==> config.mk <==
export PLATFORM = ihp-sg13g2
export DESIGN_NAME = accum_frame_adder
export DESIGN_NICKNAME = d
export VERILOG_FILES = /design/src/rtl/accum_frame_adder.sv
export SDC_FILE = /design/constraint.sdc
export NUM_CORES = 1
export LEC_CHECK = 0
export BUFFER_PORTS_ARGS = -buffer_cell sg13g2_buf_2
export CAP_MARGIN = 20
export CELL_PAD_IN_SITES_DETAIL_PLACEMENT = 1
export CELL_PAD_IN_SITES_GLOBAL_PLACEMENT = 2
export CORE_MARGIN = 17
export CORE_UTILIZATION = 33
export CTS_CLUSTER_SIZE = 7
export DETAILED_ROUTE_END_ITERATION = 12
export GPL_TIMING_DRIVEN = 0
export PLACE_DENSITY_LB_ADDON = 0.25
export SYNTH_ARGS = -nofsm -noshare
export SYNTH_HDL_FRONTEND = slang
export SYNTH_SLANG_ARGS = --single-unit
==> constraint.sdc <==
create_clock -name clk -period 1.11 [get_ports clk]
set_input_delay 0.111 -clock clk [delete_from_list [all_inputs] [get_ports clk]]
set_output_delay 0.111 -clock clk [all_outputs]
set_load 0.05 [all_outputs]
==> src/rtl/accum_frame_adder.sv <==
// -----------------------------------------------------------------------------
// accum_frame_adder
//
// Framed, back-pressured accumulator stage. Operands arrive over a valid/ready
// handshake; exactly OPS operands are summed per frame. The frame total, a
// sticky carry flag and the operand count are then presented on the output
// side and held until the downstream stage accepts them.
//
// Parameters
//   WIDTH      operand / sum width in bits (default 4)
//   OPS        operands per frame, legal range 1..15 (default 4)
//
// Ports
//   clk        single clock, rising edge
//   rst        asynchronous, active-high reset
//   clear      synchronous frame abort (drops any partial or held result)
//   in_valid   operand present on in_data
//   in_ready   block can take an operand this cycle
//   in_data    operand
//   out_valid  frame result present
//   out_ready  downstream takes the result
//   out_sum    frame sum (accumulator register)
//   out_carry  sticky flag: a carry-out occurred somewhere in the frame
//   out_count  operands accepted in the current or last frame
//
// Build option
//   ACCUM_SAT_EN  when defined, an add that carries out saturates the
//                 accumulator to all-ones instead of wrapping.
// -----------------------------------------------------------------------------
module accum_frame_adder #(
  parameter int WIDTH = 4,
  parameter int OPS   = 4
) (
  input  logic             clk,
  input  logic             rst,
  input  logic             clear,
  input  logic             in_valid,
  output logic             in_ready,
  input  logic [WIDTH-1:0] in_data,
  output logic             out_valid,
  input  logic             out_ready,
  output logic [WIDTH-1:0] out_sum,
  output logic             out_carry,
  output logic [3:0]       out_count
);

  typedef enum logic [1:0] {
    S_IDLE = 2'b00,
    S_ACC  = 2'b01,
    S_HOLD = 2'b10,
    S_BAD  = 2'b11
  } state_t;

  // Count value at which the next accept is the last operand of the frame.
  localparam logic [3:0] LAST_CNT = 4'(OPS - 1);

  state_t           state_q, state_d;
  logic [WIDTH-1:0] acc_q, acc_d;
  logic [3:0]       cnt_q, cnt_d;
  logic             carry_q, carry_d;

  logic [WIDTH:0]   sum_full;
  logic             accept;

  // in_ready looks only at state, clear and rst so no input-to-output
  // combinational path exists through the data side. The unreachable 2'b11
  // encoding is excluded so a corrupted state never swallows an operand.
  assign in_ready = !rst && !clear && ((state_q == S_IDLE) || (state_q == S_ACC));
  assign accept   = in_valid && in_ready;

  // One extra bit captures the carry-out of this add.
  assign sum_full = {1'b0, acc_q} + {1'b0, in_data};

  assign out_valid = (state_q == S_HOLD);
  assign out_sum   = acc_q;
  assign out_carry = carry_q;
  assign out_count = cnt_q;

  always_comb begin
    state_d = state_q;
    acc_d   = acc_q;
    cnt_d   = cnt_q;
    carry_d = carry_q;

    if (clear) begin
      state_d = S_IDLE;
      acc_d   = '0;
      cnt_d   = '0;
      carry_d = 1'b0;
    end else begin
      case (state_q)
        S_IDLE: begin
          if (accept) begin
            // First operand of a frame overwrites the previous result.
            acc_d   = in_data;
            cnt_d   = 4'd1;
            carry_d = 1'b0;
            state_d = (OPS == 1) ? S_HOLD : S_ACC;
          end
        end

        S_ACC: begin
          if (accept) begin
            carry_d = carry_q | sum_full[WIDTH];
`ifdef ACCUM_SAT_EN
            // Once saturated the accumulator is all-ones, so any further
            // non-zero add carries out again and it stays pinned.
            acc_d = sum_full[WIDTH] ? {WIDTH{1'b1}} : sum_full[WIDTH-1:0];
`else
            acc_d = sum_full[WIDTH-1:0];
`endif
            cnt_d = cnt_q + 4'd1;
            if (cnt_q == LAST_CNT) begin
              state_d = S_HOLD;
            end
          end
        end

        S_HOLD: begin
          // Result registers are left untouched on release; they remain
          // visible until the next frame's first accept.
          if (out_ready) begin
            state_d = S_IDLE;
          end
        end

        default: begin
          state_d = S_IDLE;
          acc_d   = '0;
          cnt_d   = '0;
          carry_d = 1'b0;
        end
      endcase
    end
  end

  always_ff @(posedge clk or posedge rst) begin
    if (rst) begin
      state_q <= S_IDLE;
      acc_q   <= '0;
      cnt_q   <= '0;
      carry_q <= 1'b0;
    end else begin
      state_q <= state_d;
      acc_q   <= acc_d;
      cnt_q   <= cnt_d;
      carry_q <= carry_d;
    end
  end

endmodule

==> ihp-sg13g2_excerpts/config.mk <==
# From ihp-sg13g2/config.mk (excerpt)
# A value set with ?= is a default, which the design's own settings replace.
export DONT_USE_CELLS += \
sg13g2_lgcp_1 \
sg13g2_sighold \
sg13g2_slgcp_1 \
sg13g2_dfrbp_2
export IO_PLACER_V ?= Metal2
export IO_PLACER_H ?= Metal3
export CORE_MARGIN ?= 17.5
export PLACE_DENSITY ?= 0.65
export MIN_ROUTING_LAYER    ?= Metal2
export MAX_ROUTING_LAYER    ?= Metal5
==> ihp-sg13g2_excerpts/tech.lef <==
# From ihp-sg13g2/lef/sg13g2_tech.lef (excerpt)
LAYER Metal1
  TYPE ROUTING ;
  DIRECTION HORIZONTAL ;
  PITCH 0.42 ;
  WIDTH 0.16 ;
END Metal1
LAYER Metal2
  TYPE ROUTING ;
  DIRECTION VERTICAL ;
  PITCH 0.48 ;
  WIDTH 0.20 ;
END Metal2
LAYER Metal3
  TYPE ROUTING ;
  DIRECTION HORIZONTAL ;
  PITCH 0.42 ;
  WIDTH 0.20 ;
END Metal3
LAYER Metal4
  TYPE ROUTING ;
  DIRECTION VERTICAL ;
  PITCH 0.48 ;
  WIDTH 0.20 ;
END Metal4
LAYER Metal5
  TYPE ROUTING ;
  DIRECTION HORIZONTAL ;
  PITCH 0.42 ;
  WIDTH 0.20 ;
END Metal5
# From ihp-sg13g2/lef/sg13g2_stdcell.lef (excerpt)
SITE CoreSite
  CLASS CORE ;
  SIZE 0.48 BY 3.78 ;
END CoreSite
==> ihp-sg13g2_excerpts/setRC.tcl <==
# From ihp-sg13g2/setRC.tcl (excerpt)
# kohm/um and pF/um, for estimates until the routed wires are extracted.
set_layer_rc -layer Metal2 -resistance 2.53519E-03 -capacitance 1.69121E-04
set_layer_rc -layer Metal3 -resistance 1.54329E-03 -capacitance 1.82832E-04
set_layer_rc -layer Metal4 -resistance 6.31424E-04 -capacitance 1.66454E-04
set_layer_rc -layer Metal5 -resistance 6.84051E-04 -capacitance 8.57431E-05
set_wire_rc -signal -resistance 2.07259E-03 -capacitance 1.73072E-04
set_wire_rc -clock -resistance 2.48603E-03 -capacitance 1.44812E-04
==> ihp-sg13g2_excerpts/cells.lib <==
/* Parts of the Liberty data used for synthesis and timing (excerpt, values as in the source).
   Cells: for some kinds of gate, the type with the most total area after synthesis of the first
   run. It also covers part of the worst setup path after layout of the first run. Delay tables are
   given for some arcs of that path. Where several tables fit an arc's edges, the slowest sets its
   delay; tables that set no delay on this path are left out. Further tables are examples, with
   their first few index points only. Other cells, attributes and tables are omitted. */
/* ihp-sg13g2/lib/sg13g2_stdcell_typ_1p20V_25C.lib */
library (sg13g2_stdcell_typ_1p20V_25C) {
  delay_model : table_lookup;
  capacitive_load_unit (1,pf);
  leakage_power_unit : "1pW";
  time_unit : "1ns";
  voltage_unit : "1V";
  nom_temperature : 25;
  nom_voltage : 1.2;
  operating_conditions (sg13g2_stdcell_typ_1p20V_25C) {
    process : 1;
    temperature : 25;
    voltage : 1.2;
  }
  power_lut_template (POWER_7x7ds1) {
    variable_1 : input_transition_time;
    variable_2 : total_output_net_capacitance;
  }
  lu_table_template (TIMING_DELAY_7x7ds1) {
    variable_1 : input_net_transition;
    variable_2 : total_output_net_capacitance;
  }
  power_lut_template (passive_POWER_7x1ds1) {
    variable_1 : input_transition_time;
  }
  cell (sg13g2_a21o_1) {
    area : 12.7008;
    cell_leakage_power : 158.296;
    pin (X) {
      direction : "output";
      function : "((A1*A2)+B1)";
      timing () {
        related_pin : "A2";
        timing_sense : positive_unate;
        timing_type : combinational;
        when : "!B1";
        cell_fall (TIMING_DELAY_7x7ds1) {
          index_1 ("0.0186, 0.0966, 0.174, 0.3294, 0.6408, 1.263, 2.5074");
          index_2 ("0.001, 0.0234, 0.039, 0.0648, 0.108, 0.18, 0.3");
          values ( \
            "0.100553, 0.165033, 0.201213, 0.259171, 0.355489, 0.515701, 0.782203", \
            "0.131804, 0.196942, 0.23306, 0.291116, 0.387456, 0.548023, 0.814058", \
            "0.153553, 0.220067, 0.256482, 0.31468, 0.411171, 0.57123, 0.837844", \
            "0.18601, 0.25557, 0.292401, 0.350942, 0.447564, 0.607951, 0.87445", \
            "0.229472, 0.306266, 0.343796, 0.40263, 0.499519, 0.660145, 0.926723", \
            "0.282862, 0.371853, 0.412092, 0.472445, 0.56862, 0.728643, 0.996356", \
            "0.351107, 0.459021, 0.503041, 0.567354, 0.664991, 0.826321, 1.09324" \
          );
        }
      }
    }
    pin (A1) {
      direction : "input";
      capacitance : 0.00271758;
    }
    pin (A2) {
      direction : "input";
      capacitance : 0.00280734;
    }
    pin (B1) {
      direction : "input";
      capacitance : 0.00263163;
    }
  }
  cell (sg13g2_buf_8) {
    area : 23.5872;
    pin (X) {
      direction : "output";
      function : "A";
      timing () {
        related_pin : "A";
        timing_sense : positive_unate;
        timing_type : combinational;
        cell_fall (TIMING_DELAY_7x7ds1) {
          index_1 ("0.0186, 0.0966, 0.174, 0.3294, 0.6408, 1.263, 2.5074");
          index_2 ("0.001, 0.1872, 0.312, 0.5184, 0.864, 1.44, 2.4");
          values ( \
            "0.0630408, 0.128584, 0.164302, 0.222447, 0.319423, 0.480942, 0.749679", \
            "0.100198, 0.166951, 0.202729, 0.260967, 0.357986, 0.519298, 0.787991", \
            "0.124937, 0.193854, 0.229647, 0.287936, 0.384826, 0.546217, 0.814808", \
            "0.160674, 0.234479, 0.270332, 0.328381, 0.425315, 0.58644, 0.855168", \
            "0.209615, 0.292884, 0.329405, 0.386781, 0.483137, 0.643491, 0.912004", \
            "0.270826, 0.368124, 0.405768, 0.465241, 0.5607, 0.720198, 0.98756", \
            "0.347584, 0.465706, 0.509064, 0.569767, 0.666411, 0.82741, 1.09411" \
          );
        }
      }
    }
    pin (A) {
      direction : "input";
      capacitance : 0.00856578;
    }
  }
  cell (sg13g2_dfrbpq_1) {
    area : 48.9888;
    cell_leakage_power : 510.516;
    pin (Q) {
      direction : "output";
      function : "IQ";
    }
    pin (CLK) {
      direction : "input";
      capacitance : 0.00276968;
      internal_power () {
        rise_power (passive_POWER_7x1ds1) {
          index_1 ("0.0186, 0.0966, 0.174");
          values ( \
            "0.0110468, 0.0106605, 0.0106869" \
          );
        }
      }
    }
    pin (D) {
      direction : "input";
      capacitance : 0.00141962;
    }
    pin (RESET_B) {
      direction : "input";
      capacitance : 0.00508666;
    }
    ff (IQ,IQN) {
      clear : "RESET_B'";
      clocked_on : "CLK";
      next_state : "D";
    }
  }
  cell (sg13g2_mux2_1) {
    area : 18.144;
    cell_leakage_power : 246.339;
    pin (X) {
      direction : "output";
      function : "(!S*A0)+(S*A1)";
    }
    pin (A0) {
      direction : "input";
      capacitance : 0.00278055;
    }
    pin (A1) {
      direction : "input";
      capacitance : 0.00288461;
    }
    pin (S) {
      direction : "input";
      capacitance : 0.00505031;
    }
  }
  cell (sg13g2_nand2_1) {
    area : 7.2576;
    cell_leakage_power : 81.2456;
    pin (Y) {
      direction : "output";
      function : "!(A*B)";
    }
    pin (A) {
      direction : "input";
      capacitance : 0.00288593;
    }
    pin (B) {
      direction : "input";
      capacitance : 0.00297812;
    }
  }
  cell (sg13g2_nand3b_1) {
    area : 12.7008;
    pin (Y) {
      direction : "output";
      function : "!(!A_N*B*C)";
      timing () {
        related_pin : "C";
        timing_sense : negative_unate;
        timing_type : combinational;
        cell_rise (TIMING_DELAY_7x7ds1) {
          index_1 ("0.0186, 0.0966, 0.174, 0.3294, 0.6408, 1.263, 2.5074");
          index_2 ("0.001, 0.0234, 0.039, 0.0648, 0.108, 0.18, 0.3");
          values ( \
            "0.0315096, 0.0961214, 0.139659, 0.211355, 0.330994, 0.530291, 0.861954", \
            "0.0621269, 0.139847, 0.18431, 0.256023, 0.375759, 0.575435, 0.906548", \
            "0.0798479, 0.175476, 0.224255, 0.298282, 0.418232, 0.617284, 0.949049", \
            "0.103538, 0.231987, 0.292106, 0.377111, 0.504108, 0.705561, 1.03732", \
            "0.134111, 0.314845, 0.395351, 0.505231, 0.657139, 0.876721, 1.21638", \
            "0.169325, 0.422866, 0.53763, 0.686415, 0.888048, 1.15876, 1.54254", \
            "0.205154, 0.556267, 0.720519, 0.935841, 1.21424, 1.58237, 2.07152" \
          );
        }
      }
    }
    pin (A_N) {
      direction : "input";
      capacitance : 0.00222256;
    }
    pin (B) {
      direction : "input";
      capacitance : 0.00297309;
    }
    pin (C) {
      direction : "input";
      capacitance : 0.00298984;
    }
  }
  cell (sg13g2_o21ai_1) {
    area : 9.072;
    cell_leakage_power : 126.64;
    pin (Y) {
      direction : "output";
      function : "!((A1+A2)*B1)";
      internal_power () {
        related_pin : "B1";
        rise_power (POWER_7x7ds1) {
          index_1 ("0.0186, 0.0966, 0.174");
          index_2 ("0.001, 0.0234, 0.039");
          values ( \
            "0.00172614, 0.00224959, 0.00224182", \
            "0.00156982, 0.00200902, 0.00204874", \
            "0.00172095, 0.00186158, 0.00200056" \
          );
        }
      }
    }
    pin (A1) {
      direction : "input";
      capacitance : 0.00337155;
    }
    pin (A2) {
      direction : "input";
      capacitance : 0.0033406;
    }
    pin (B1) {
      direction : "input";
      capacitance : 0.00320963;
    }
  }
}
== Word level (Yosys, flattened, before mapping) ==
Cells that the tools add are included.
Storage, ports and cells
  register bits: 11
  bits in latches: 0
  memory bits (writable): 0
  memory bits (read-only): 0
  input bits: 9
  output and inout port bits: 11
  word-level logic and storage cells: 42
  memories kept: 0
Operators by class
  $add $sub $neg: 2
  $mul: 0
  div/mod/pow operators: 0
  $lt $le $gt $ge: 0
  eq/ne operators: 8
  shifts and indexed selects: 0
  mux-type cells: 18
  bitwise gates (word level): 1
  reduce and logical (&&, ||, !) cells: 9
Operator list (number)
  two-way mux 4 bit: 6
  case mux 4 bit (3 select lines): 2
  two-way mux 2 bit: 5
  != test 3 x 2 -> 1 bit (second input constant): 2
  != test 3 bit (second input constant): 2
  case mux 2 bit (3 select lines): 1
  adder 4 x 4 -> 5 bit: 1
  adder 4 x 1 -> 4 bit (second input constant): 1
  == test 4 x 2 -> 1 bit (second input constant): 1
  AND reduction 4 bit: 1
  logical AND 1 bit: 3
  two-way mux 1 bit: 3
  case mux 1 bit (3 select lines): 1
  AND reduction 3 bit: 1
  == test 2 x 1 -> 1 bit (second input constant): 1
  == test 2 bit (second input constant): 1
  zero test 1 bit: 2
  zero test 2 bit: 1
  != test 2 bit (second input constant): 1
  logical OR 1 bit: 1
  bitwise OR 1 bit: 1

== Logic depth before layout (Yosys ltp) ==
Gate-level depths: netlist of the first run.
  depth in word-level cells: 7
  depth in mapped cells: 6
  gate-level depth less buffers: 5

== Least setup slack after synthesis of the first run ==
No wires, ideal clock.
  path kind: reg-to-reg
  start: register acc_q[0] (netlist: out_sum[0])
  end: register acc_q[2] (netlist: out_sum[2])
  setup time: 0.117 ns
  arrival time: 0.936 ns
  required time: 0.993 ns
  setup slack: 0.057 ns
  cell stages (with the launch flop): 6
  path buffers: 0
  clock period less this slack: 1.053 ns
  path through: dfrbpq_1 > a21o_1 > a21oi_2 > or4_1 > nand3_1 > a21o_1
On the way
  word-level cells in the longest chain between the ends: 4
RTL lines
  from (decl): RTL line 58  | logic [WIDTH-1:0] acc_q, acc_d;
  from (signal assigned): RTL line 140  | acc_q <= '0;
  from (signal assigned): RTL line 145  | acc_q <= acc_d;
  adder 4 x 4 -> 5 bit: RTL line 72  | assign sum_full = {1'b0, acc_q} + {1'b0, in_data};
  two-way mux 4 bit: RTL line 103  | if (accept) begin
  case mux 4 bit (3 select lines): RTL line 91  | case (state_q)
  two-way mux 4 bit: RTL line 85  | if (clear) begin
No other way between the ends. The select of a mux whose other input is x is not followed.
A chain may end at the register's enable or synchronous reset.

== Worst setup path after layout of the first run ==
  start: register state_q[0]
  end: register acc_q[2] (netlist: out_sum[2])
On the way
  word-level cells in the longest chain between the ends: 6
  elaborated cells on any way between the ends: 12
  classes of those cells: eq/ne (5); mux (2); reduce/logical (5)
RTL lines
  from (decl): RTL line 57  | state_t state_q, state_d;
  from (signal assigned): RTL line 144  | state_q <= state_d;
  == test 2 x 1 -> 1 bit / zero test 2 bit (equally long branches): RTL line 68, 91
  logical OR 1 bit: RTL line 68  | assign in_ready = !rst && !clear && ((state_q == S_IDLE) || (state_q == S_ACC));
  logical AND 1 bit: RTL line 68
  logical AND 1 bit: RTL line 69  | assign accept = in_valid && in_ready;
  != test 3 bit (no line)
  AND reduction 3 bit (no line)
Several ways; a longest one is shown, not always the timed one.

== The excerpt's cells in the synthesized netlist of the first run ==
Instances and area
  dfrbpq_1: number 11, area of all instances 538.9 um^2
  o21ai_1: number 13, area of all instances 117.9 um^2
  nand2_1: number 11, area of all instances 79.8 um^2
  a21o_1: number 5, area of all instances 63.5 um^2
  mux2_1: number 3, area of all instances 54.4 um^2
  nand3b_1: number 2, area of all instances 25.4 um^2
  buf_8: number 1, area of all instances 23.6 um^2
  other types (18): number 54, area of all instances 527.9 um^2
  total: number 100, area of all instances 1431.5 um^2

== Cell delays on the worst setup path of the routed design of the first run ==
With extracted wires. A load is pins plus wire; the timer also models wire resistance, so a delay can differ from the table's value at that load.
Launch
  path kind: reg-to-reg
  clock arrival at the launching flip-flop: 0.1691 ns
Arcs
  dfrbpq_2: arc CLK -> Q, transitions rise -> fall, wire delay to the input 0.0000 ns, input slew 0.0732 ns, load 0.0248 pF, cell delay 0.2253 ns
  a21o_1: arc A2 -> X, transitions fall -> fall, wire delay to the input 0.0002 ns, input slew 0.0505 ns, load 0.0107 pF, cell delay 0.1414 ns
  a21o_1: arc B1 -> X, transitions fall -> fall, wire delay to the input 0.0000 ns, input slew 0.0488 ns, load 0.0093 pF, cell delay 0.1267 ns
  buf_8: arc A -> X, transitions fall -> fall, wire delay to the input 0.0001 ns, input slew 0.0447 ns, load 0.0170 pF, cell delay 0.0811 ns
  buf_4: arc A -> X, transitions fall -> fall, wire delay to the input 0.0002 ns, input slew 0.0227 ns, load 0.0365 pF, cell delay 0.0889 ns
  nand3b_1: arc C -> Y, transitions fall -> rise, wire delay to the input 0.0002 ns, input slew 0.0413 ns, load 0.0063 pF, cell delay 0.0565 ns
  nand3_1: arc C -> Y, transitions rise -> fall, wire delay to the input 0.0001 ns, input slew 0.0490 ns, load 0.0051 pF, cell delay 0.0923 ns
  a21o_1: arc A2 -> X, transitions fall -> fall, wire delay to the input 0.0000 ns, input slew 0.0701 ns, load 0.0037 pF, cell delay 0.1290 ns
At the end point
  arrival time: 1.1112 ns
  required time: 1.1768 ns
  setup slack: 0.0655 ns

==> run summary, run 1 <==
CTS max path bufs: 2
GR Util All Layers: 4.783%
global route overflow: 0
status: finished, final reports clean
number of global-route vias before repair: 875
Post-Place Setup Slack: -0.08959 ns
wire length per cell: 25.93 µm
Initial Utilization: 36.26%
Core Box Area: 3948 µm²
setup_tns: 0 ns
leak pwr: 136.7 nW
Post-Synthesis Cells: 100
CP Class: flip-flop to flip-flop
Port-buffer cells: 19
Post-route DRC: 0
Clock transition at path regs: 0.07 ns
uppermost routed layer: Metal4
TritonCTS clock tree: built
num rows: 16
mux cell area share after synthesis: 5.197%
FF-to-FF setup slack: 0.07 ns
CP most frequent cell: a21o_1
Critical-path top delay cell: dfrbpq_2
non-filler cells, final: 128
skew final: 0.002277 ns
worst-path maximum fanout: 8
Slew Limit Fails: 0
initial antenna violation count: 0
Simple-Gate Fraction of Synth Area: 29.53%
Tap Count: 0
nature of the critical path endpoint: flip-flop
Initial DRT Pass Iterations: 4
filler cell count in the final layout: 292
Logic pwr share: 23.7%
DRT Metal2 WL: 1.698 mm
WP data arrival: 1.11 ns
Nets: 138
first-pass GRT wire length: 5.263 mm
pwr dens: 582.3 nW/µm²
clock share of power: 15.2%
Syn Area/Cell: 14.32 µm²
post-synthesis compound-gate area fraction: 20.65%
mapped cell area: 1432 µm²
post-route clock period utilization: 94.10%
flops & latches, synth: 11
clock sinks: 11
diode count: 0
placed cell areas: 1633 µm²
CP Buf/Inv Count: 2
share of layout cells above drive strength 1: 28.91%
delay-heaviest family, CP: compound AO/OA/AOI/OAI gates
worst-margin pin slew: 0.2493 ns
HP Class: input port to flip-flop
Tmin final: 1.044 ns
Worst slew margin: 90.06%
Metal3 Wirelength: 1.582 mm
Final Hold Viols: 0
GPL Wtd Cong: 0.4949
Netlist cell types: 25
die width: 99.87 µm
internal power: 0.0007230 W
P&R area growth vs syn: 18.25%
TritonCTS Buffers: 3
CTS Hold Bufs: 0
DR vias: 806
most frequent cells in the layout: buf_2 (23), o21ai_1 (13), nand2_1 (11)
Metal4 wire len: 38 µm
post-DR vias/cell: 6.297
Seq/Total Area, Yosys: 37.64%
largest vdd supply drop: 0.006498 V
H-tree Lvls: 1
maximum clock rate: 957.4 MHz
cells along the critical path: a21o_1 > a21o_1 > buf_8 > buf_4 > nand3b_1 > nand3_1 > a21o_1
sw frac: 26.64%
Flop pwr share: 61.1%
die height: 99.87 µm
most common cell after layout, fill and taps aside: buf_2
Synth warnings: 1
final worst slack: 0.06553 ns
DP HPWL: 2.553 mm
remaining antenna violation count: 0
Crit path largest cell delay: 0.23 ns
fin area: 1693 µm²
final wirelength: 3.319 mm
pins over their fanout limit: 0
RSZ-0062 raised after global routing: no
critical path data required time: 1.18 ns
Die ar.: 9973 µm²
CP Launch Type: flip-flop
max-cap viol count: 0
DR iter-0 viols: 44
clock root cell: buf_2
num ports: 20
final setup violation count: 0
main combinational cell family by area after synthesis: simple AND/OR/NAND/NOR gates
placed cells: 123
Sw Pwr: 0.0002626 W
syn nets: 109
Worst-Skew Late Latency: 0.17 ns
largest net degree at the start of global routing: 9
post-synthesis xor/xnor area fraction: 0%
## through the flow
| stage | util [%] | power [W] | hold slack (ns) |
|---|---|---|---|
| global placement | 40.63 | 0.0008320 | 0.2526 |
| CTS | 42.46 | 0.0009851 | 0.08109 |
| global route | 42.88 | 0.001023 | 0.08087 |
| detailed placement | 41.36 | 0.0008414 | 0.2662 |
| floorplan | - | 0.0007664 | 0.1637 |
| finish | 42.88 | 0.0009857 | 0.08254 |
## cell type report
class	instances	area, µm²	share of cell area [%]
clock inverters	1	5.443	0.3215
multi-input cells	79	792.9	46.84
inverters	6	32.66	1.929
flip-flops and latches	11	542.5	32.05
clock buffers	3	27.22	1.608
repair buffers	24	225.0	13.29
plain buffers	4	67.13	3.966
## sequential cells by signal (all words and copies together) (netlist names)
register   count
out_count      4
out_sum        4
state_q        2
out_carry      1
## power groups by stage
stage	clock network (W)	registers (W)	logic, W
5_1_grt	0.000165	0.000605	0.000253
3_3_place_gp	0	0.000610	0.000222
3_5_place_dp	0	0.000612	0.000230
4_1_cts	0.000151	0.000601	0.000233
2_1_floorplan	0	0.000658	0.000108
6_report	0.000150	0.000602	0.000234
## worst paths after layout
kind / depth (start not counted) / endpoint / start
worst min register to register: 2 / out_carry / out_carry
worst min-delay path: 2 / state_q[1] / clear
max in group asynchronous: 3 / out_count[0] / rst
worst max register to register: 7 / out_sum[2] / state_q[0]
min in group asynchronous: 2 / state_q[0] / rst
worst max-delay path: 7 / out_sum[2] / state_q[0]
## kinds of logic after synthesis
group           after synthesis
flops                        11
simple gates                 46
buf+inv                      10
compound gates               29
mux                           4
## repair_timing
item | CTS | global route
resized for setup | 4 | 3
setup buffers | 0 | 1
pin swaps | 0 | 2
endpoints found under the setup margin | 7 | 7
## cells in the mapped netlist
cell / count / area share, %
buf_8: 1 / 1.6
nand2b_1: 5 / 3.2
mux2_1: 3 / 3.8
buf_4: 3 / 3.0
nand3_1: 3 / 1.9
o21ai_1: 13 / 8.2
nor2_1: 6 / 3.0
or4_1: 2 / 2.0
dfrbpq_1: 11 / 38
mux2_2: 1 / 1.4
nand2_1: 11 / 5.6
nand4_1: 2 / 1.5
and3_1: 1 / 0.89
a21o_1: 5 / 4.4
nand3b_1: 2 / 1.8
nor2_2: 2 / 1.5
nor4_1: 2 / 1.5
or2_1: 3 / 1.9
a22oi_1: 2 / 1.5
a21oi_1: 7 / 4.4
nor2b_2: 1 / 0.89
and2_1: 4 / 2.5
a21oi_2: 2 / 2.0
inv_1: 6 / 2.3
nor3_1: 2 / 1.3
## layer usage
metal   vias up  GRT usage (%)
Metal3        6          8.062
Metal2      385          11.37
Metal4        0         0.1002
Metal5        -              0
Metal1      415              -
Power figures use the tool's default switching activity.
==> run 2: changes to the inputs <==
ABC_AREA = 1   (was not set)
CORE_AREA = 17 17 80 83   (was not set)
CORE_MARGIN = not set   (was 17)
CORE_UTILIZATION = not set   (was 33)
DIE_AREA = 0 0 97 100   (was not set)
HOLD_SLACK_MARGIN = 0.15   (was not set)
==> run summary, run 2 <==
status: finished, final reports clean (unchanged)
Core Box Area: 3774 µm² (was 3948 µm²)
H-tree Lvls: 1 (unchanged)
RSZ-0062 raised after global routing: no (unchanged)
final setup violation count: 0 (unchanged)
most frequent cells in the layout: buf_2 (21), dfrbpq_1 (11), inv_1 (10), a21oi_1 (10), nand2_1 (9) (was buf_2 (23), o21ai_1 (13), nand2_1 (11))
CTS max path bufs: 2 (unchanged)
die height: 100 µm (was 99.87 µm)
commonest cells in the netlist: nand2_1 (12), dfrbpq_1 (11), a21oi_1 (10) (was o21ai_1 (13), dfrbpq_1 (11), nand2_1 (11))
HP Class: input port to flip-flop (unchanged)
fin area: 1482 µm² (was 1693 µm²)
clock root cell: buf_2 (unchanged)
remaining antenna violation count: 0 (unchanged)
syn nets: 93 (was 109)
num ports: 20 (unchanged)
DR vias: 622 (was 806)
Tmin final: 1.035 ns (was 1.044 ns)
sw frac: 39.01% (was 26.64%)
Synth area leaders: dfrbpq_1 (45%), a21oi_1 (7.6%), nand2_1 (7.3%), o21ai_1 (6.1%), nor2_1 (4.9%) (was dfrbpq_1 (38%), o21ai_1 (8.2%), nand2_1 (5.6%), a21o_1 (4.4%), a21oi_1 (4.4%))
TritonCTS Buffers: 3 (unchanged)
CP Class: input port to flip-flop (was flip-flop to flip-flop)
Logic pwr share: 43.4% (was 23.7%)
Slew Limit Fails: 0 (unchanged)
diode count: 0 (unchanged)
most common cell after layout, fill and taps aside: buf_2 (unchanged)
Metal3 Wirelength: 1.022 mm (was 1.582 mm)
Sw Pwr: 0.0006588 W (was 0.0002626 W)
die width: 97 µm (was 99.87 µm)
setup_tns: 0 ns (unchanged)
filler cell count in the final layout: 285 (was 292)
Initial DRT Pass Iterations: 4 (unchanged)
DP HPWL: 2.095 mm (was 2.553 mm)
Top FF cell, synth: dfrbpq_1 (unchanged)
DR iter-0 viols: 24 (was 44)
max-cap viol count: 0 (unchanged)
Tap Count: 0 (unchanged)
Worst slew margin: 90.39% (was 90.06%)
first-pass GRT wire length: 4.147 mm (was 5.263 mm)
placed cell areas: 1379 µm² (was 1633 µm²)
wire length per cell: 23.29 µm (was 25.93 µm)
Metal4 wire len: 41 µm (was 38 µm)
worst-margin pin slew: 0.2410 ns (was 0.2493 ns)
Post-Synthesis Cells: 84 (was 100)
Initial Utilization: 31.49% (was 36.26%)
clock share of power: 8.5% (was 15.2%)
area share of the largest cell type after synthesis: 45.35% (was 37.64%)
post-DR vias/cell: 5.456 (was 6.297)
CP Launch Type: input port (was flip-flop)
Die ar.: 9700 µm² (was 9973 µm²)
cell accounting for the most synthesized area: dfrbpq_1 (unchanged)
Netlist cell types: 20 (was 25)
largest net degree at the start of global routing: 9 (unchanged)
utilization after layout: 39.28% (was 42.88%)
pwr dens: 1139 nW/µm² (was 582.3 nW/µm²)
initial antenna violation count: 0 (unchanged)
mapped cell area: 1188 µm² (was 1432 µm²)
Seq/Total Area, Yosys: 45.35% (was 37.64%)
GPL Wtd Cong: 0.4553 (was 0.4949)
nature of the critical path endpoint: flip-flop (unchanged)
GR Util All Layers: 4.078% (was 4.783%)
Nets: 124 (was 138)
flops & latches, synth: 11 (unchanged)
Synth warnings: 1 (unchanged)
num rows: 16 (unchanged)
Flop pwr share: 48.0% (was 61.1%)
FF-to-FF setup slack: 0.11 ns (was 0.07 ns)
Syn Area/Cell: 14.15 µm² (was 14.32 µm²)
Post-route DRC: 0 (unchanged)
post-route clock period utilization: 93.23% (was 94.10%)
Final Hold Viols: 0 (unchanged)
clock sinks: 11 (unchanged)
largest vdd supply drop: 0.007588 V (was 0.006498 V)
TritonCTS clock tree: built (unchanged)
Port-buffer cells: 19 (unchanged)
leak pwr: 139.9 nW (was 136.7 nW)
skew final: 0.0002589 ns (was 0.002277 ns)
global route overflow: 0 (unchanged)
worst-path maximum fanout: 3 (was 8)
pins over their fanout limit: 0 (unchanged)
WP data arrival: 1.09 ns (was 1.11 ns)
DRT Metal2 WL: 1.591 mm (was 1.698 mm)
Worst-Skew Late Latency: 0.16 ns (was 0.17 ns)
final wirelength: 2.655 mm (was 3.319 mm)
share of layout cells above drive strength 1: 31.58% (was 28.91%)
top-count cell post-synth: nand2_1 (was o21ai_1)
Clock transition at path regs: 0.07 ns (about the same)
maximum clock rate: 966.3 MHz (was 957.4 MHz)
critical path data required time: 1.16 ns (was 1.18 ns)
number of global-route vias before repair: 686 (was 875)
P&R area growth vs syn: 24.73% (was 18.25%)
internal power: 0.001030 W (was 0.0007230 W)
[run 2: per-stage QoR]
stage	hold WS (ns)	worst slack, ns	power [W]	cells
after global routing	0.1655	0.01775	0.001803	114
after floorplan	0.2391	0.1042	0.001318	84
final	0.1718	0.07516	0.001689	114
after CTS	0.1657	0.01128	0.001669	111
after detailed placement	0.3048	0.03115	0.001522	105
after global placement	0.2907	0.1495	0.001508	103
[run 2: worst paths after layout]
check / endpoint / start / cells after the start
worst min register to register: out_carry / out_carry / 2
min in group asynchronous: state_q[0] / rst / 2
worst max-delay path: out_carry / in_data[0] / 9
worst min-delay path: out_sum[3] / in_data[3] / 3
worst max register to register: out_count[1] / state_q[1] / 7
max in group asynchronous: out_carry / rst / 3
[run 2: what timing repair did]
| item | in CTS | in global routing |
|---|---|---|
| setup buffers | 0 | 4 |
| endpoints found under the setup margin | 0 | 5 |
| gates resized for setup | 0 | 5 |
| hold buffers | 2 | 0 |
| hold endpoints to repair | 2 | 0 |
[run 2: cells by family (layout without fill, tap and decap cells)]
kind of cell / after synthesis / count (layout) / synth area share, %
and+or+nand+nor: 36 / 36 / 26.26
AOI/OAI and AO/OA: 20 / 20 / 15.57
buffers and inverters: 13 / 43 / 7.939
DFF: 11 / 11 / 45.35
xor gates and xnor gates: 4 / 4 / 4.886
[run 2: power groups by stage]
stage               clock [W]  sequential, W  combinational, W
global placement            0       0.000818          0.000690
CTS                  0.000152       0.000810          0.000707
floorplan                   0       0.000988          0.000329
global route         0.000171       0.000826          0.000806
detailed placement          0       0.000821          0.000701
finish               0.000144       0.000811          0.000733
[run 2: final cells by class]
class | count | area, µm² | area share, %
inverters | 12 | 70.76 | 4.774
clock inverters | 1 | 5.443 | 0.3672
multi-input cells | 60 | 569.7 | 38.43
flip-flops and latches | 11 | 538.9 | 36.35
clock buffers | 3 | 27.22 | 1.836
repair buffers | 26 | 246.8 | 16.65
plain buffers | 1 | 23.59 | 1.591
[run 2: worst max-delay path: stages]
cell and delay (ns):
dlygate4sd3_1 0.39, nand2_2 0.08, o21ai_1 0.17, nand2_2 0.10
nand2_2 0.04, nand2_2 0.05, nand2_1 0.04, nand3_1 0.07
nand2_1 0.04
[run 2: layer usage]
metal | part of all wire (%) | vias to the layer above | GRT usage [%]
Metal5 | 0 | - | 0
Metal3 | 38 | 5 | 5.963
Metal1 | - | 342 | -
Metal2 | 60 | 275 | 11.13
Metal4 | 1.5 | 0 | 0
==> run 3: changes to the inputs <==
REMOVE_ABC_BUFFERS = 1   (was not set)
==> run summary, run 3 (synthesis results as in run 2) <==
most frequent cells in the layout: buf_2 (22), nand2_1 (12), inv_1 (10), a21oi_1 (10), dfrbpq_1 (9) (was buf_2 (21), dfrbpq_1 (11), inv_1 (10), a21oi_1 (10), nand2_1 (9))
pwr dens: 1128 nW/µm² (was 1139 nW/µm²)
placed cells: 105 (unchanged)
Worst-Skew Late Latency: 0.16 ns (about the same)
Initial Utilization: 31.49% (unchanged)
num ports: 20 (unchanged)
initial antenna violation count: 0 (unchanged)
placed cell areas: 1359 µm² (was 1379 µm²)
leak pwr: 137.3 nW (was 139.9 nW)
filler cell count in the final layout: 300 (was 285)
Final Hold Viols: 0 (unchanged)
post-route clock period utilization: 91.29% (was 93.23%)
DR vias: 590 (was 622)
final wirelength: 2.451 mm (was 2.655 mm)
Post-route DRC: 0 (unchanged)
non-filler cells, final: 114 (unchanged)
CP Launch Type: flip-flop (was input port)
DP HPWL: 1.979 mm (was 2.095 mm)
share of layout cells above drive strength 1: 29.82% (was 31.58%)
Clock transition at path regs: 0.06 ns (was 0.07 ns)
fin area: 1448 µm² (was 1482 µm²)
status: finished, final reports clean (unchanged)
final setup violation count: 0 (unchanged)
uppermost routed layer: Metal3 (was Metal4)
DRT Metal2 WL: 1.398 mm (was 1.591 mm)
post-DR vias/cell: 5.175 (was 5.456)
Pwr Total: 0.001633 W (was 0.001689 W)
worst-path maximum fanout: 8 (was 3)
TritonCTS Buffers: 3 (unchanged)
Tmin final: 1.013 ns (was 1.035 ns)
Nets: 124 (unchanged)
CP Class: flip-flop to flip-flop (was input port to flip-flop)
die width: 97 µm (unchanged)
largest net degree at the start of global routing: 9 (unchanged)
P&R area growth vs syn: 21.83% (was 24.73%)
first-pass GRT wire length: 3.808 mm (was 4.147 mm)
num rows: 16 (unchanged)
clock root cell: buf_2 (unchanged)
die height: 100 µm (unchanged)
most common cell after layout, fill and taps aside: buf_2 (unchanged)
Slew Limit Fails: 0 (unchanged)
GPL Wtd Cong: 0.4585 (was 0.4553)
number of global-route vias before repair: 618 (was 686)
HP Class: input port to flip-flop (unchanged)
max-cap viol count: 0 (unchanged)
setup_tns: 0 ns (unchanged)
DR iter-0 viols: 18 (was 24)
Metal3 Wirelength: 1.053 mm (was 1.022 mm)
remaining antenna violation count: 0 (unchanged)
global route overflow: 0 (unchanged)
Port-buffer cells: 19 (unchanged)
pins over their fanout limit: 0 (unchanged)
largest vdd supply drop: 0.004086 V (was 0.007588 V)
WP data arrival: 1.04 ns (was 1.09 ns)
Initial DRT Pass Iterations: 4 (unchanged)
Tap Count: 0 (unchanged)
clock sinks: 11 (unchanged)
Die ar.: 9700 µm² (unchanged)
worst-margin pin slew: 0.2328 ns (was 0.2410 ns)
critical path data required time: 1.14 ns (was 1.16 ns)
FF+latch area: 542.5 µm² (was 538.9 µm²)
Metal4 wire len: 0 µm (was 41 µm)
skew final: 0.004279 ns (was 0.0002589 ns)
wire length per cell: 21.50 µm (was 23.29 µm)
GR Util All Layers: 3.744% (was 4.078%)
multi-input logic area: 555.2 µm² (was 569.7 µm²)
TritonCTS clock tree: built (unchanged)
H-tree Lvls: 1 (unchanged)
Worst slew margin: 90.72% (was 90.39%)
diode count: 0 (unchanged)
CTS max path bufs: 2 (unchanged)
nature of the critical path endpoint: flip-flop (unchanged)
maximum clock rate: 986.9 MHz (was 966.3 MHz)
Core Box Area: 3774 µm² (unchanged)
## run 3: cell types whose count changed in the layout (fill, tap and decap cells not counted), sizes merged
cell / change
dlygate4sd3: -1
buf: +1
## run 3: path summary, 6_finish.rpt
check                           start      endpoint  slack [ns]  depth (start not counted)
min in group asynchronous         rst    state_q[1]        0.23                          2
setup / recovery           state_q[1]  out_count[2]         0.1                          8
hold / removal             in_data[0]    out_sum[0]        0.17                          3
hold reg to reg             out_carry     out_carry        0.32                          2
setup reg to reg           state_q[1]  out_count[2]         0.1                          8
max in group asynchronous         rst     out_carry        0.57                          3
## run 3: timing repair
action                     in CTS  in global routing
setup endpoints to repair       0                  6
setup buffers                   0                  4
hold endpoints to repair        1                  0
resized for setup               0                  4
hold buffers                    1                  0
## run 3: metrics by stage
| stage | hold WS (ns) | setup WS (ns) | utilization, % |
|---|---|---|---|
| 2_1_floorplan | 0.2393 | -0.08367 | - |
| 3_3_place_gp | 0.2987 | 0.05372 | 35.43 |
| 3_5_place_dp | 0.2956 | 0.03764 | 36.01 |
| 4_1_cts | 0.1666 | 0.01132 | 37.31 |
| 5_1_grt | 0.1692 | -0.007041 | 38.37 |
| 6_report | 0.1713 | 0.09668 | 38.37 |
## run 3: layout make-up
class                      count  share of cell area, %
multi-input combinational     60                  38.35
sequential                    11                  37.47
timing repair buffer          27                  17.04
inverter                      12                  4.887
clock buffer                   3                  1.880
clock inverter                 1                 0.3759
## run 3: report_power, final
| part | switching [W] | internal (W) |
|---|---|---|
| Clock | 0.0000769 | 0.0000566 |
| Combinational | 0.000470 | 0.000218 |
| Sequential | 0.0000774 | 0.000734 |
## run 3: metal layers
layer   vias up  GRT usage, %
Metal1      342             -
Metal2      248         9.643
Metal3        0         5.887
Metal4        0             0
Metal5        -             0
## run 3: critical path, cell delays in order (launching register included)
cell	delay, ns
dfrbpq_2	0.20
nor2_2	0.05
o21ai_1	0.07
nand2_2	0.08
buf_4	0.10
nor3_2	0.15
buf_1	0.10
nor2_1	0.03
nor3_1	0.10
